<file path="src/rtl/nonce_search_pkg.sv">
// nonce_search_pkg: state encoding and FIFO sizing rule shared by the nonce search controller
package nonce_search_pkg;

    typedef enum logic [1:0] {
        IDLE   = 2'd0,
        SEARCH = 2'd1,
        DRAIN  = 2'd2,
        DONE   = 2'd3
    } state_t;

    function automatic int fifo_aw(input int depth);
        return (depth > 1) ? $clog2(depth) : 1;
    endfunction

endpackage

</file>
<file path="src/rtl/nonce_search_ctrl_fifo.sv">
// nonce_fifo: synchronous FIFO of in-flight nonces; DEPTH must be a power of two
module nonce_fifo import nonce_search_pkg::*; #(
    parameter int W = 32,
    parameter int DEPTH = 4,
    localparam int AW = fifo_aw(DEPTH)
) (
    input  logic         clk,
    input  logic         reset,
    input  logic         push,
    input  logic [W-1:0] din,
    input  logic         pop,
    output logic [W-1:0] dout,
    output logic         full,
    output logic         empty,
    output logic [AW:0]  count
);

    logic [W-1:0]  mem [DEPTH];
    logic [AW-1:0] wp, rp;
    logic          do_push, do_pop;

    // a pop frees the slot a same-cycle push needs when full
    assign do_pop  = pop && !empty;
    assign do_push = push && (!full || do_pop);
    assign empty   = count == '0;
    assign full    = count == (AW+1)'(DEPTH);
    assign dout    = mem[rp];

    always_ff @(posedge clk or posedge reset) begin
        if (reset) begin
            wp    <= '0;
            rp    <= '0;
            count <= '0;
        end else begin
            if (do_push) wp <= wp + 1'b1;
            if (do_pop) rp <= rp + 1'b1;
            count <= count + (AW+1)'(do_push) - (AW+1)'(do_pop);
        end
    end

    always_ff @(posedge clk) begin
        if (do_push) mem[wp] <= din;
    end

endmodule

</file>
<file path="src/rtl/nonce_search_ctrl.sv">
// nonce_search_ctrl: sweeps nonces through a pipelined hash core and reports the first winner.
// Define NONCE_SEARCH_PERF_EN to add the perf_cycles / perf_hashes counters.
module nonce_search_ctrl import nonce_search_pkg::*; #(
    parameter int BLOCK_W  = 96,
    parameter int NONCE_W  = 32,
    parameter int HASH_W   = 24,
    parameter int TARGET_W = 8,
    parameter int MAX_OUT  = 4
) (
    input  logic                       clk,
    input  logic                       reset,
    input  logic                       start,
    input  logic [BLOCK_W-1:0]         block,
    input  logic [TARGET_W-1:0]        target,
    output logic                       hreq_valid,
    input  logic                       hreq_ready,
    output logic [BLOCK_W+NONCE_W-1:0] hreq_data,
    input  logic                       hresp_valid,
    input  logic [HASH_W-1:0]          hresp_hash,
    output logic                       terminado,
    output logic                       found,
    output logic [NONCE_W-1:0]         nonce,
    output logic [1:0]                 state,
`ifdef NONCE_SEARCH_PERF_EN
    output logic [31:0]                perf_cycles,
    output logic [NONCE_W:0]           perf_hashes,
`endif
    output logic                       proto_err
);

    localparam int AW = fifo_aw(MAX_OUT);

    state_t               st, st_nx;
    logic [BLOCK_W-1:0]   blk;
    logic [TARGET_W-1:0]  tgt;
    logic [NONCE_W-1:0]   next_nonce, head;
    logic                 exhausted, full, empty, hs, pop_ok, hit, go;
    logic [AW:0]          count, cnt_nx;
    logic                 unused_hash;

    assign unused_hash = ^hresp_hash[HASH_W-TARGET_W-1:0];

    nonce_fifo #(.W(NONCE_W), .DEPTH(MAX_OUT)) u_fifo (
        .clk   (clk),
        .reset (reset),
        .push  (hs),
        .din   (next_nonce),
        .pop   (pop_ok),
        .dout  (head),
        .full  (full),
        .empty (empty),
        .count (count)
    );

    assign go         = st == IDLE && start;
    assign hreq_valid = st == SEARCH && !full && !exhausted;
    assign hreq_data  = {next_nonce, blk};
    assign hs         = hreq_valid && hreq_ready;
    assign pop_ok     = hresp_valid && !empty;
    assign hit        = pop_ok && (hresp_hash[HASH_W-1 -: TARGET_W] < tgt);
    assign cnt_nx     = count + (AW+1)'(hs) - (AW+1)'(pop_ok);
    assign terminado  = st == DONE;
    assign state      = st;

    always_comb begin
        st_nx = st;
        case (st)
            IDLE:   st_nx = start ? SEARCH : IDLE;
            SEARCH: st_nx = hit ? ((cnt_nx == '0) ? DONE : DRAIN)
                          : (exhausted && cnt_nx == '0) ? DONE : SEARCH;
            DRAIN:  st_nx = (cnt_nx == '0) ? DONE : DRAIN;
            DONE:   st_nx = start ? DONE : IDLE;
        endcase
    end

    always_ff @(posedge clk or posedge reset) begin
        if (reset) begin
            st         <= IDLE;
            blk        <= '0;
            tgt        <= '0;
            next_nonce <= '0;
            exhausted  <= 1'b0;
            found      <= 1'b0;
            nonce      <= '0;
            proto_err  <= 1'b0;
        end else begin
            st <= st_nx;
            if (hresp_valid && empty) proto_err <= 1'b1;
            if (go) begin
                blk        <= block;
                tgt        <= target;
                next_nonce <= '0;
                exhausted  <= 1'b0;
                found      <= 1'b0;
            end
            // the wrap to 0 after the last nonce is never issued because exhausted blocks hreq_valid
            if (hs) begin
                next_nonce <= next_nonce + 1'b1;
                nonce      <= next_nonce;
                exhausted  <= &next_nonce;
            end
            if (st == SEARCH && hit) begin
                found <= 1'b1;
                nonce <= head;
            end
        end
    end

`ifdef NONCE_SEARCH_PERF_EN
    always_ff @(posedge clk or posedge reset) begin
        if (reset) begin
            perf_cycles <= '0;
            perf_hashes <= '0;
        end else if (go) begin
            perf_cycles <= '0;
            perf_hashes <= '0;
        end else begin
            if ((st == SEARCH || st == DRAIN) && !(&perf_cycles)) perf_cycles <= perf_cycles + 1'b1;
            if (hs) perf_hashes <= perf_hashes + 1'b1;
        end
    end
`endif

endmodule
</file>
<file path="config.mk">
export PLATFORM = ihp-sg13g2
export DESIGN_NAME = nonce_search_ctrl
export DESIGN_NICKNAME = d
export VERILOG_FILES = /design/src/rtl/nonce_search_pkg.sv /design/src/rtl/nonce_search_ctrl_fifo.sv /design/src/rtl/nonce_search_ctrl.sv
export SDC_FILE = /design/constraint.sdc
export NUM_CORES = 1
export LEC_CHECK = 0
export BUFFER_PORTS_ARGS = -buffer_cell sg13g2_buf_4
export CORE_ASPECT_RATIO = 0.6
export CORE_MARGIN = 20
export CORE_UTILIZATION = 50
export DETAILED_ROUTE_END_ITERATION = 10
export PLACE_DENSITY = 0.9
export SLEW_MARGIN = 30
export SYNTH_ARGS = -nofsm -noshare
export SYNTH_HDL_FRONTEND = slang
export SYNTH_SLANG_ARGS = --single-unit
</file>
<file path="constraint.sdc">
create_clock -name clk -period 4.1 [get_ports clk]
set_input_delay 0.615 -clock clk [delete_from_list [all_inputs] [get_ports clk]]
set_output_delay 0.615 -clock clk [all_outputs]
set_load 0.05 [all_outputs]
</file>
<file path="ihp-sg13g2_excerpts/config.mk">
# From ihp-sg13g2/config.mk (excerpt)
# The design's config.mk overrides what is set with ?=.
export DONT_USE_CELLS += \
sg13g2_lgcp_1 \
sg13g2_sighold \
sg13g2_slgcp_1 \
sg13g2_dfrbp_2
export IO_PLACER_V ?= Metal2
export IO_PLACER_H ?= Metal3
export CORE_MARGIN ?= 17.5
export PLACE_DENSITY ?= 0.65
export MIN_ROUTING_LAYER    ?= Metal2
export MAX_ROUTING_LAYER    ?= Metal5
</file>
<file path="ihp-sg13g2_excerpts/tech.lef">
# From ihp-sg13g2/lef/sg13g2_tech.lef (excerpt)
LAYER Metal1
  TYPE ROUTING ;
  DIRECTION HORIZONTAL ;
  PITCH 0.42 ;
  WIDTH 0.16 ;
END Metal1
LAYER Metal2
  TYPE ROUTING ;
  DIRECTION VERTICAL ;
  PITCH 0.48 ;
  WIDTH 0.20 ;
END Metal2
LAYER Metal3
  TYPE ROUTING ;
  DIRECTION HORIZONTAL ;
  PITCH 0.42 ;
  WIDTH 0.20 ;
END Metal3
LAYER Metal4
  TYPE ROUTING ;
  DIRECTION VERTICAL ;
  PITCH 0.48 ;
  WIDTH 0.20 ;
END Metal4
LAYER Metal5
  TYPE ROUTING ;
  DIRECTION HORIZONTAL ;
  PITCH 0.42 ;
  WIDTH 0.20 ;
END Metal5
# From ihp-sg13g2/lef/sg13g2_stdcell.lef (excerpt)
SITE CoreSite
  CLASS CORE ;
  SIZE 0.48 BY 3.78 ;
END CoreSite
</file>
<file path="ihp-sg13g2_excerpts/setRC.tcl">
# From ihp-sg13g2/setRC.tcl (excerpt)
# Resistance in kohm and capacitance in pF, per um of wire. Final timing uses extracted values instead.
set_layer_rc -layer Metal2 -resistance 2.53519E-03 -capacitance 1.69121E-04
set_layer_rc -layer Metal3 -resistance 1.54329E-03 -capacitance 1.82832E-04
set_layer_rc -layer Metal4 -resistance 6.31424E-04 -capacitance 1.66454E-04
set_layer_rc -layer Metal5 -resistance 6.84051E-04 -capacitance 8.57431E-05
set_wire_rc -signal -resistance 2.07259E-03 -capacitance 1.73072E-04
set_wire_rc -clock -resistance 2.48603E-03 -capacitance 1.44812E-04
</file>
<file path="ihp-sg13g2_excerpts/cells.lib">
/* Parts of the Liberty data used for synthesis and timing (excerpt, values as in the source).
   Cells: for some kinds of gate, the type with the most total area after synthesis of the first
   run. Some cells of the worst setup path after layout of the first run are included. Delay tables
   are given for some arcs of that path, cut to the rows and columns near its slews and loads. Of an
   arc's conditions, only those that set its delay on the path are kept. The other tables are
   samples, cut to their first index points. Everything else is left out. */
/* ihp-sg13g2/lib/sg13g2_stdcell_typ_1p20V_25C.lib */
library (sg13g2_stdcell_typ_1p20V_25C) {
  delay_model : table_lookup;
  capacitive_load_unit (1,pf);
  leakage_power_unit : "1pW";
  time_unit : "1ns";
  voltage_unit : "1V";
  nom_temperature : 25;
  nom_voltage : 1.2;
  operating_conditions (sg13g2_stdcell_typ_1p20V_25C) {
    process : 1;
    temperature : 25;
    voltage : 1.2;
  }
  lu_table_template (TIMING_DELAY_7x7ds1) {
    variable_1 : input_net_transition;
    variable_2 : total_output_net_capacitance;
  }
  power_lut_template (passive_POWER_7x1ds1) {
    variable_1 : input_transition_time;
  }
  cell (sg13g2_buf_1) {
    area : 7.2576;
    cell_leakage_power : 110.317;
    pin (X) {
      direction : "output";
      function : "A";
      timing () {
        related_pin : "A";
        timing_sense : positive_unate;
        timing_type : combinational;
        cell_rise (TIMING_DELAY_7x7ds1) {
          index_1 ("0.174, 0.3294, 0.6408");
          index_2 ("0.0234, 0.039, 0.0648, 0.108");
          values ( \
            "0.170779, 0.214343, 0.286279, 0.406452", \
            "0.202704, 0.246186, 0.317797, 0.437829", \
            "0.249008, 0.292117, 0.363637, 0.483223" \
          );
        }
      }
    }
    pin (A) {
      direction : "input";
      capacitance : 0.00226339;
    }
  }
  cell (sg13g2_dfrbpq_1) {
    area : 48.9888;
    cell_leakage_power : 510.516;
    pin (Q) {
      direction : "output";
      function : "IQ";
      timing () {
        related_pin : "CLK";
        timing_sense : non_unate;
        timing_type : rising_edge;
        cell_rise (TIMING_DELAY_7x7ds1) {
          index_1 ("0.0186, 0.0966, 0.174");
          index_2 ("0.0234, 0.039");
          values ( \
            "0.221556, 0.264872", \
            "0.259702, 0.303134", \
            "0.28525, 0.328671" \
          );
        }
      }
    }
    pin (CLK) {
      direction : "input";
      capacitance : 0.00276968;
      internal_power () {
        rise_power (passive_POWER_7x1ds1) {
          index_1 ("0.0186, 0.0966");
          values ( \
            "0.0110468, 0.0106605" \
          );
        }
      }
    }
    pin (D) {
      direction : "input";
      capacitance : 0.00141962;
    }
    pin (RESET_B) {
      direction : "input";
      capacitance : 0.00508666;
    }
    ff (IQ,IQN) {
      clear : "RESET_B'";
      clocked_on : "CLK";
      next_state : "D";
    }
  }
  cell (sg13g2_mux2_1) {
    area : 18.144;
    cell_leakage_power : 246.339;
    pin (X) {
      direction : "output";
      function : "(!S*A0)+(S*A1)";
      timing () {
        related_pin : "S";
        timing_sense : negative_unate;
        timing_type : combinational;
        when : "(A0 * !A1)";
        cell_fall (TIMING_DELAY_7x7ds1) {
          index_1 ("0.0966, 0.174, 0.3294");
          index_2 ("0.001, 0.0234, 0.039");
          values ( \
            "0.171992, 0.237997, 0.274246", \
            "0.193266, 0.259153, 0.295551", \
            "0.223782, 0.289763, 0.326061" \
          );
        }
      }
    }
    pin (A0) {
      direction : "input";
      capacitance : 0.00278055;
    }
    pin (A1) {
      direction : "input";
      capacitance : 0.00288461;
    }
    pin (S) {
      direction : "input";
      capacitance : 0.00505031;
    }
  }
  cell (sg13g2_nand2_1) {
    area : 7.2576;
    pin (Y) {
      direction : "output";
      function : "!(A*B)";
      timing () {
        related_pin : "A";
        timing_sense : negative_unate;
        timing_type : combinational;
        cell_fall (TIMING_DELAY_7x7ds1) {
          index_1 ("0.0966, 0.174");
          index_2 ("0.0234, 0.039, 0.0648, 0.108");
          values ( \
            "0.165599, 0.230177, 0.335584, 0.511926", \
            "0.201198, 0.27019, 0.377409, 0.55381" \
          );
        }
      }
    }
    pin (A) {
      direction : "input";
      capacitance : 0.00288593;
    }
    pin (B) {
      direction : "input";
      capacitance : 0.00297812;
    }
  }
  cell (sg13g2_nor2b_1) {
    area : 9.072;
    pin (Y) {
      direction : "output";
      function : "!(A+!B_N)";
      timing () {
        related_pin : "B_N";
        timing_sense : positive_unate;
        timing_type : combinational;
        cell_rise (TIMING_DELAY_7x7ds1) {
          index_1 ("0.0966, 0.174, 0.3294");
          index_2 ("0.001, 0.0234");
          values ( \
            "0.105429, 0.236985", \
            "0.126989, 0.258726", \
            "0.15766, 0.290193" \
          );
        }
      }
    }
    pin (A) {
      direction : "input";
      capacitance : 0.00292348;
    }
    pin (B_N) {
      direction : "input";
      capacitance : 0.00226593;
    }
  }
  cell (sg13g2_o21ai_1) {
    area : 9.072;
    cell_leakage_power : 126.64;
    pin (Y) {
      direction : "output";
      function : "!((A1+A2)*B1)";
    }
    pin (A1) {
      direction : "input";
      capacitance : 0.00337155;
    }
    pin (A2) {
      direction : "input";
      capacitance : 0.0033406;
    }
    pin (B1) {
      direction : "input";
      capacitance : 0.00320963;
    }
  }
}
</file>
Yosys cells after proc, flatten, opt, wreduce, memory -nomap -nowiden
Memories as Yosys holds them, arrays and structs flattened. Cells that the tools add are included.

Bits in registers: 180. Latch bits: 0. Memory bits (writable): 128. Memory bits (read-only): 0. Output and inout bits: 166. Word-level logic and storage cells: 61. Memories kept: 1.

Add/sub/neg operators: 7. Multiply operators: 0. Div/mod/pow operators: 0. $lt $le $gt $ge: 1. Equality and inequality tests: 4. Shift-type cells: 0. Muxes and demuxes: 15. Bitwise gates (word level): 0. Reduce and logical (&&, ||, !) cells: 22.

Memory list: u_fifo.mem (depth 4, bits a word 32, rd ports 1, clocked after Yosys merged registers in 0, write ports 1, line nonce_search_ctrl_fifo.sv:18) `logic [W-1:0] mem [DEPTH];`.

Operators with widths (count): $mux 32 (4); $add 32x1->32 const B (1); $reduce_and 32->1 (1); $logic_and 1x1->1 (11); $lt 8x8->1 (1); $pmux 2 s4 (1); $mux 1 (7); $add 3x1->3 (2); $logic_not 3->1 (2); $mux 2 (3); $reduce_bool 2->1 (3); $sub 3x1->3 (2); $add 2x1->2 const B (2); $eq 2x2->1 const B (2); $eq 3x3->1 const B (1); $logic_not 1->1 (3); $eq 2x1->1 const B (1); $logic_not 2->1 (1); $logic_or 1x1->1 (1).

Depth between registers and ports, before layout
Gate-level depths: netlist of the first run.

Depth in word-level cells: 12. Gate-level depth with buffers: 10.

Cells and area by module
A second synthesis of the first run with hierarchy kept.

Cells, all modules: 969. Area, all modules: 24944.3 um2.

By module, submodules not included: nonce_search_ctrl (instances 1, cells each 605, area an instance 13900.0 um2, seq. area each 8475.1 um2); nonce_fifo (instances 1, cells each 364, area an instance 11044.3 um2, seq. area each 6613.5 um2).

Worst setup path before layout of the first run
No wires, ideal clock.

Path type: flip-flop to flip-flop. From: register next_nonce[3]. To: register next_nonce[31]. Library setup time: 0.118 ns. Arrival time: 1.528 ns. Required time: 3.982 ns. Slack: 2.454 ns. Cell stages (with the launch flop): 9. Buffers on the path: 3. Path through: dfrbpq_1 > buf_16 > nand4_1 > buf_4 > nor4_2 > and4_1 > buf_8 > nand3_1 > mux2_1.

Word-level cells in the longest chain between the ends: 2.

RTL lines: start: declaration (line nonce_search_ctrl.sv:36) `logic [NONCE_W-1:0] next_nonce, head;`; start signal: assignment (line nonce_search_ctrl.sv:98) `next_nonce <= next_nonce + 1'b1;`; $add 32x1->32 (line nonce_search_ctrl.sv:98); $mux 32 (line nonce_search_ctrl.sv:97) `if (hs) begin`.

Every way passes these cells. A chain may end at the register's enable or synchronous reset.

Worst setup path after layout of the first run
From: register st[0] (netlist: state[0]). To: memory u_fifo.mem[1][10].

Word-level cells in the longest chain between the ends: 7.

RTL lines: start: declaration (line nonce_search_ctrl.sv:33) `state_t st, st_nx;`; start signal: assignment (line nonce_search_ctrl.sv:87) `st <= st_nx;`; $eq 2x1->1 (line nonce_search_ctrl.sv:56) `assign hreq_valid = st == SEARCH && !full && !exhausted;`; $logic_and 1x1->1 (2 in series) (line nonce_search_ctrl.sv:56); $logic_and 1x1->1 (line nonce_search_ctrl.sv:58) `assign hs = hreq_valid && hreq_ready;`; $logic_and 1x1->1 (line nonce_search_ctrl_fifo.sv:24) `assign do_push = push && (!full || do_pop);`; $mux 1 (line nonce_search_ctrl_fifo.sv:42) `if (do_push) mem[wp] <= din;`; $mux 1 (implied by the code) (line nonce_search_ctrl_fifo.sv:42); end: declaration (line nonce_search_ctrl_fifo.sv:18).

Every way passes these cells.

The excerpt's cells in the synthesized netlist of the first run
Cells by type: dfrbpq_1 (count 308, area of all instances 15088.6 um2); mux2_1 (count 307, area of all instances 5570.2 um2); o21ai_1 (count 44, area of all instances 399.2 um2); buf_1 (count 47, area of all instances 341.1 um2); nand2_1 (count 26, area of all instances 188.7 um2); nor2b_1 (count 6, area of all instances 54.4 um2); other types (30) (count 237, area of all instances 3354.8 um2); all cells (count 975, area of all instances 24996.9 um2).

Slew, load and delay along the final worst setup path of the first run
Loads are pin plus wire capacitance. Wire resistance can move a delay away from a plain table lookup.

Path type: flip-flop to flip-flop. Launch clock arrival: 0.2606 ns.

Arc by arc: dfrbpq_1 (pins CLK -> Q, edges rise -> rise, input wire delay 0.0000 ns, input slew 0.0242 ns, fanout 8, load capacitance 0.0378 pF, arc delay 0.2640 ns); nor2b_1 (pins B_N -> Y, edges rise -> rise, input wire delay 0.0008 ns, input slew 0.1585 ns, fanout 4, load capacitance 0.0192 pF, arc delay 0.2294 ns); and3_1 (pins C -> X, edges rise -> rise, input wire delay 0.0005 ns, input slew 0.1819 ns, fanout 6, load capacitance 0.0241 pF, arc delay 0.2339 ns); nand2_1 (pins A -> Y, edges rise -> fall, input wire delay 0.0001 ns, input slew 0.1103 ns, fanout 8, load capacitance 0.0631 pF, arc delay 0.3346 ns); nor3_1 (pins C -> Y, edges fall -> rise, input wire delay 0.0011 ns, input slew 0.3600 ns, fanout 7, load capacitance 0.0400 pF, arc delay 0.5362 ns); buf_1 (pins A -> X, edges rise -> rise, input wire delay 0.0002 ns, input slew 0.5360 ns, fanout 8, load capacitance 0.0675 pF, arc delay 0.3537 ns); buf_1 (pins A -> X, edges rise -> rise, input wire delay 0.0038 ns, input slew 0.2797 ns, fanout 8, load capacitance 0.0593 pF, arc delay 0.2920 ns); mux2_1 (pins S -> X, edges rise -> fall, input wire delay 0.0006 ns, input slew 0.2462 ns, fanout 1, load capacitance 0.0060 pF, arc delay 0.2221 ns).

Arrival time: 2.7336 ns. Required time: 4.2399 ns. Slack: 1.5063 ns.

==> summary.txt, run 1 <==
Outcome
  – Run status: finished clean

Run
  – Maximum Capacitance Violations: 0

Power
  – Switching share of total power: a little over a quarter
  – Sw Pwr: 3.05 mW
  – Leak pwr: ~1400 nW
  – VDD IR max: between 3 and 4 mV
  – Pwr/cell area: ~360 nW/um^2
  – Seq pwr share: between 40% and 50%
  – Pint: between 8 and 9 mW
  – Share of total power in combinational logic: about 30%
  – Pwr Total: roughly 12 mW
  – Clock network power share: 22.6%

Die
  – DIE AREA: between 70000 and 80000 um^2
  – Tap Count: 0
  – Die span in y: 213 um
  – Starting Density: between 50% and 60%
  – # IOs: 299
  – Core Area: just under 50000 um^2
  – # rows: 45
  – Die Wd: 329 um

STA
  – Clock Skew: roughly 0.01 ns
  – Least-Margin Pin Slew: 0.860 ns
  – Fin. max-slew vios: 0
  – Fin. Hold Viols: 0
  – PnR worst setup slack: between 1.5 and 2 ns
  – Minimum clock period after layout: approximately 2.6 ns
  – Unrepaired setup endpoints after global routing: no
  – Final setup fails: 0
  – Max-fanout violation count: 0
  – Worst Hold Slack: approximately 0.31 ns
  – Tcrit/Tclk final: a little over three fifths
  – Slew Limit Headroom: ~66%
  – Peak Freq: around 390 MHz
  – TNS Setup: 0 ns

CTS
  – Num CTS Buffers: between 40 and 50
  – CTS Hold Buffers Added: 0
  – Cts repair resizes: 0
  – H-tree depth: 3
  – Max Buffers Root-to-Sink: 3
  – Clock sinks: ~310
  – Root buf cell: buf_16
  – Setup bufs post-CTS: 0
  – Clk slew on worst S/H paths: approximately 0.020 ns
  – Worst-skew pair later-pin latency: between 0.2 and 0.3 ns
  – CTS tree: done

Finish
  – Commonest non-fill, non-tap cell in the layout: dfrbpq_1
  – Most frequent cells in the layout: dfrbpq_1, mux2_1, buf_4
  – Finished Core Util: ~66%
  – Nets: approximately 1600
  – Synth-to-layout area growth: 28.8%
  – Share of layout cells above drive strength 1: a little under a quarter
  – Ant diodes: 0
  – # fillers: around 2000
  – Non-Filler Instances: approximately 1500
  – Final Cell Area: ~32000 um^2

Routing
  – Vias/cell: ~6.2
  – WL final: between 50000 and 60000 um
  – Metal4 wire length: slightly above 900 um
  – Initial drt markers: 330
  – Metal3 wire len: around 26000 um
  – ANT nets after route: 0
  – Residual DRC: 0
  – WL/cell: around 36 um
  – Via count: between 9000 and 10000
  – Highest routed layer: Metal5
  – Metal2 WL: about 27000 um
  – DR pass1 iterations: 4

Worst setup path
  – R2R cell count: 7
  – Startpoint types: register
  – Slowest stage cell on the critical path: nor3_1
  – Max FO, Critical Path: 8
  – R2R Path End: u_fifo.mem[1][10]
  – Cell depth of the worst setup path: 7
  – CP most frequent cell: buf_1
  – WS Path Type: register to register
  – Worst setup EP type: register
  – Crit-path max cell delay: between 0.5 and 0.6 ns
  – Critical-path cell list: nor2b_1 > and3_1 > nand2_1 > nor3_1 > buf_1 > buf_1 > mux2_1
  – Critical Path Start: state[0]
  – WP buf/inv: 2
  – FF-to-FF setup slack: approximately 1.5 ns
  – CP delay by family, top: simple AND/OR/NAND/NOR gates
  – Worst endpoint required time: between 4 and 5 ns
  – Critical Path AT: 2.73 ns
  – Worst Setup EP: u_fifo.mem[1][10]
  – Worst r2r src: state[0]

Place
  – Hpwl dp: slightly above 40000 um
  – DP Worst Slack: 1.36 ns
  – Post-DP Area: 30000 um^2
  – GPL Wtd Cong: around 0.54
  – Placed insts: roughly 1400
  – I/O Buffers: between 200 and 300

Synth
  – Syn. warnings: 1
  – Post-Syn Area per Cell: 25.6 um^2
  – Mapped Area: between 20000 and 25000 um^2
  – Post-synthesis cell count: between 900 and 1000
  – Top FF cell, synth: dfrbpq_1
  – Post-synthesis sequential area ratio: 60.4%
  – Post-synthesis cell type count: 36
  – Synthesized flop and latch total: between 300 and 400

Global route
  – Vias in the first global route: 9842
  – Largest net degree at the start of global routing: 9
  – Total Routing Usage GR: under 10%
  – First-pass GRT wire length: roughly 79000 um
  – Antenna violations before repair: 0
  – GRT overflow: 0

Hold path
  – Hold crit path type: register to register
-- flip-flops by register name (all words and copies together), names as in the netlist --
name and flops:
exhausted 1, state 2, u_fifo.count 3, u_fifo.mem 128, found 1, next_nonce 32, tgt 8, u_fifo.rp 2
proto_err 1, u_fifo.wp 2, nonce 32, blk 96
-- how the worst min path moves through the flow --
| stage | start | to | slack [ns] | depth (start not counted) |
|---|---|---|---|---|
| floorplan | exhausted | exhausted | 0.27 | 2 |
| global placement | proto_err | proto_err | 0.31 | 1 |
| detailed placement | found | found | 0.30 | 2 |
| CTS | u_fifo.mem[0][0] | u_fifo.mem[0][0] | 0.32 | 1 |
| global route | u_fifo.mem[1][16] | u_fifo.mem[1][16] | 0.33 | 1 |
| finish | u_fifo.mem[0][0] | u_fifo.mem[0][0] | 0.31 | 1 |
-- per-layer routing --
metal | vias up | track usage [%]
Metal1 | 4610 | -
Metal2 | 4296 | 22.7
Metal3 | 132 | 16.8
Metal4 | 3 | 0.0494
Metal5 | - | 0
-- worst reg2reg max path, stage delays in order, from the launching register on --
cell	delay (ns)
dfrbpq_1	0.26
nor2b_1	0.23
and3_1	0.23
nand2_1	0.33
nor3_1	0.54
buf_1	0.35
buf_1	0.30
mux2_1	0.22
-- final cells by class --
cell class / count / area (um^2) / area share, %
Sequential cell: 308 / 15100 / 46.9
Tie cell: 128 / 929 / 2.89
Multi-Input combinational cell: 546 / 8810 / 27.4
Clock buffer: 49 / 2220 / 6.91
Inverter: 27 / 147 / 0.457
Clock inverter: 1 / 10.9 / 0.0338
Timing Repair Buffer: 404 / 4980 / 15.5
-- power groups by stage --
stage | clock (mW) | sequential [mW] | combinational [mW]
final | 2.63 | 5.54 | 3.46
after CTS | 2.64 | 5.54 | 3.48
after global placement | 0 | 5.52 | 3.40
after floorplan | 0 | 6.34 | 1.54
after global routing | 2.75 | 5.60 | 3.62
after detailed placement | 0 | 5.56 | 3.44
-- cells by family (layout without fill, tap and decap cells) --
family                    Yosys count  count (layout)  share of synthesized area, %
buffers and inverters             120             481                          4.38
DFF                               308             308                          60.4
other                               1             128                        0.0290
xor gates and xnor gates            6               6                         0.348
AOI/OAI and AO/OA                  67              67                          2.70
and+or+nand+nor                   134             134                          5.02
muxes                             339             339                          27.2
-- synth_stat cells (all sizes together), types with 6 or more instances --
library cell | number | area [um^2]
mux2 | 307 | 5570
and3 | 6 | 76.2
nor2b | 6 | 54.4
nand2b | 12 | 109
nand2 | 26 | 189
buf | 93 | 947
dfrbpq | 308 | 15100
nor2 | 18 | 134
a221oi | 8 | 116
and2 | 6 | 54.4
mux4 | 32 | 1220
inv | 27 | 147
a21oi | 9 | 87.1
nand3 | 18 | 163
nand4 | 10 | 109
o21ai | 44 | 399
nor3 | 17 | 176
No activity file was read; power rests on OpenSTA's default activity.
==> run 2, diff against run 1 <==
ABC_AREA = 1   (was not set)
PLACE_DENSITY = 0.91   (was 0.9)
clock period = 2.25 ns   (was 4.1 ns; I/O delays follow)
==> run 2 against run 1 <==
  * Routed wire length is 6.3% higher
  * Global-route usage increased by 0.81 points
  * Register-to-register slack got worse by 1.6 ns
  * Hold slack lost 0.058 ns
  * Die area fell by 2.0%
  * Utilization grew 2.6 points
  * Worst setup slack got worse by 1.6 ns
  * Largest power group unchanged
  * Sequential cell count stayed put
  * Power is 95% higher
  * Synthesized area decreased by 2.4%
  * Combinational power is 110% higher
  * The flow now finishes with violations (negative setup slack)
  * Critical path type unchanged
==> summary.txt, run 2 <==
Outcome
  – Run status: complete, but fails checks
  – Violated checks: negative setup slack

STA
  – Minimum clock period after layout: about 2.3 ns
  – Slew Limit Headroom: 80.4%
  – Clock Skew: around 0.0047 ns
  – TNS Setup: -0.0923 ns
  – PnR worst setup slack: -0.0588 ns
  – Tcrit/Tclk final: 103%
  – Unrepaired setup endpoints after global routing: yes
  – Peak Freq: 433 MHz
  – Max-fanout violation count: 0
  – Final setup fails: 3
  – Fin. Hold Viols: 0
  – Fin. max-slew vios: 0
  – Least-Margin Pin Slew: 0.492 ns

Routing
  – Metal3 wire len: roughly 24000 um
  – ANT nets after route: 0
  – Metal4 wire length: 1840 um
  – DR pass1 iterations: 5
  – Residual DRC: 0
  – Vias/cell: roughly 6.0
  – Metal2 WL: 30900 um
  – WL/cell: 31.0 um
  – Via count: 11000
  – WL final: 56600 um
  – Initial drt markers: roughly 570

Worst setup path
  – R2R cell count: 14
  – Worst Setup EP: exhausted
  – Critical Path AT: between 2 and 2.5 ns
  – Worst setup EP type: register
  – WS Path Type: register to register
  – Max FO, Critical Path: 4
  – Worst r2r src: next_nonce[0]
  – FF-to-FF setup slack: -0.06 ns
  – Startpoint types: register
  – R2R Path End: exhausted
  – Critical Path Start: next_nonce[0]
  – Worst endpoint required time: approximately 2.4 ns

Die
  – Die span in y: between 200 and 250 um
  – Starting Density: around half
  – DIE AREA: between 60000 and 70000 um^2
  – # IOs: 299
  – Tap Count: 0
  – Core Area: 47300 um^2
  – Die Wd: 325 um
  – # rows: 44

Finish
  – Share of layout cells above drive strength 1: around 20%
  – Non-Filler Instances: around 1800
  – Largest reg by FF count: u_fifo.mem
  – Most frequent cells in the layout: dfrbpq_1, buf_4, o21ai_1
  – Biggest regs: u_fifo.mem: 128 flops, blk: 96 flops
  – Max reg flops: between 100 and 150
  – Nets: approximately 2000
  – # fillers: between 2000 and 2500
  – Commonest non-fill, non-tap cell in the layout: dfrbpq_1
  – Ant diodes: 0
  – Synth-to-layout area growth: 32.4%

Synth
  – Post-Syn Area per Cell: 19.0 um^2
  – Top cells by area, synth: dfrbpq_1, mux2_1, o21ai_1, nand2_1, a21oi_1
  – Post-synthesis cell count: between 1000 and 1500
  – Syn. warnings: 1
  – Top-count cell post-synth: dfrbpq_1
  – Post-synthesis sequential area ratio: between 60% and 70%
  – Post-synthesis cell type count: 29
  – Most area-hungry cell type in the Yosys netlist: dfrbpq_1
  – Mapped Area: between 20000 and 25000 um^2
  – Top FF cell, synth: dfrbpq_1
  – Synthesized flop and latch total: 308
  – Commonest cells post-synth: dfrbpq_1, o21ai_1, nand2_1
  – Top-area cell type share of the netlist area: roughly three fifths

Place
  – I/O Buffers: around 280
  – Hpwl dp: 44700 um
  – Placed insts: about 1800
  – GPL Wtd Cong: 0.563
  – DP Worst Slack: -0.0351 ns

Global route
  – First-pass GRT wire length: about 85000 um
  – Antenna violations before repair: 0
  – Vias in the first global route: around 11000
  – Metal3 usage: 16.5%
  – GR Util Metal4: less than 1%
  – GRT overflow: 0
  – GRT Metal2 Usage: 26.6%
  – GRT busiest layer: Metal2
  – Largest net degree at the start of global routing: 9
  – Total Routing Usage GR: between 10% and 20%

CTS
  – Root buf cell: buf_16
  – CTS Hold Buffers Added: 0
  – Worst-skew pair later-pin latency: around 0.26 ns
  – CTS tree: done
  – Max Buffers Root-to-Sink: 3
  – Clk slew on worst S/H paths: 0.02 ns
  – Num CTS Buffers: 48
  – H-tree depth: 3
  – Clock sinks: 308

Power
  – VDD IR max: between 10 and 15 mV
  – Leak pwr: 1220 nW
  – Pwr/cell area: 701 nW/um^2
  – Pwr Total: 22.6 mW

Run
  – Maximum Capacitance Violations: 0

Hold path
  – Hold crit path type: input port to register
==> run 2: cell types whose count changed after synthesis, sizes merged, moves of 32 or more <==
cell	before	now
mux4	32	0
inv	27	107
nand2	26	171
o21ai	44	199
nor2	18	52
mux2	307	124
a21oi	9	122
==> run 2: power breakdown <==
group	internal, mW	switching [mW]	total, mW
logic	2.70	4.51	7.22
clock network	3.17	1.61	4.78
registers	9.92	0.718	10.6
==> run 2: logic make-up after synthesis <==
kind of cell | share of synthesized area (%)
flip-flops | 61.8
AND/OR/NAND/NOR | 9.84
AO/OA/AOI/OAI | 13.7
multiplexers | 9.22
buffers and inverters | 4.90
other | 0.0297
XOR/XNOR | 0.476
==> run 2: worst min-delay path by stage <==
stage	from	to	slack, ns	cells after the start
finish	target[3]	tgt[3]	0.26	3
global placement	u_fifo.mem[1][0]	u_fifo.mem[1][0]	0.28	2
floorplan	u_fifo.mem[1][0]	u_fifo.mem[1][0]	0.27	2
CTS	target[3]	tgt[3]	0.22	3
detailed placement	u_fifo.mem[3][9]	u_fifo.mem[3][9]	0.28	2
global route	target[3]	tgt[3]	0.22	3
==> run 2: area by class of cell <==
| class | count | area, um^2 | area share (%) |
|---|---|---|---|
| Sequential cell | 308 | 15100 | 46.7 |
| Multi-Input combinational cell | 786 | 8130 | 25.2 |
| Timing Repair Buffer | 448 | 5340 | 16.5 |
| Clock buffer | 49 | 2220 | 6.88 |
| Tie cell | 128 | 929 | 2.88 |
| Inverter | 107 | 588 | 1.82 |
| Clock inverter | 1 | 10.9 | 0.0337 |
==> run 2: per-layer routing <==
layer	vias up	part of all wire, %
Metal5	-	0.11
Metal4	8	3.2
Metal3	303	42
Metal2	5083	55
Metal1	5563	-
==> run 2: worst max-delay path, stage by stage (launching register included) <==
cell and delay [ns]:
dfrbpq_1 0.18, nand2_2 0.08, nor3_2 0.12, nand4_1 0.18
nor3_2 0.20, nand4_1 0.22, nor3_2 0.18, nand4_1 0.23
nor3_2 0.16, nand3_1 0.14, buf_4 0.12, nor2_2 0.08
nand2b_2 0.09, nor3_2 0.11, nand2b_1 0.09
==> run 2: through the flow <==
stage          hold WS [ns]  cell area (um^2)  utilization, %
2_1_floorplan         0.266             25300               -
3_3_place_gp          0.275             29900            63.2
3_5_place_dp          0.280             29900            63.2
4_1_cts               0.224             32200            68.0
5_1_grt               0.224             32300            68.2
6_report              0.256             32300            68.2
==> run 2: repair_timing <==
action | in CTS | in global routing
resized for setup | 0 | 4
setup buffers | 2 | 15
pin swaps | 1 | 14
setup endpoints to repair | 3 | 11
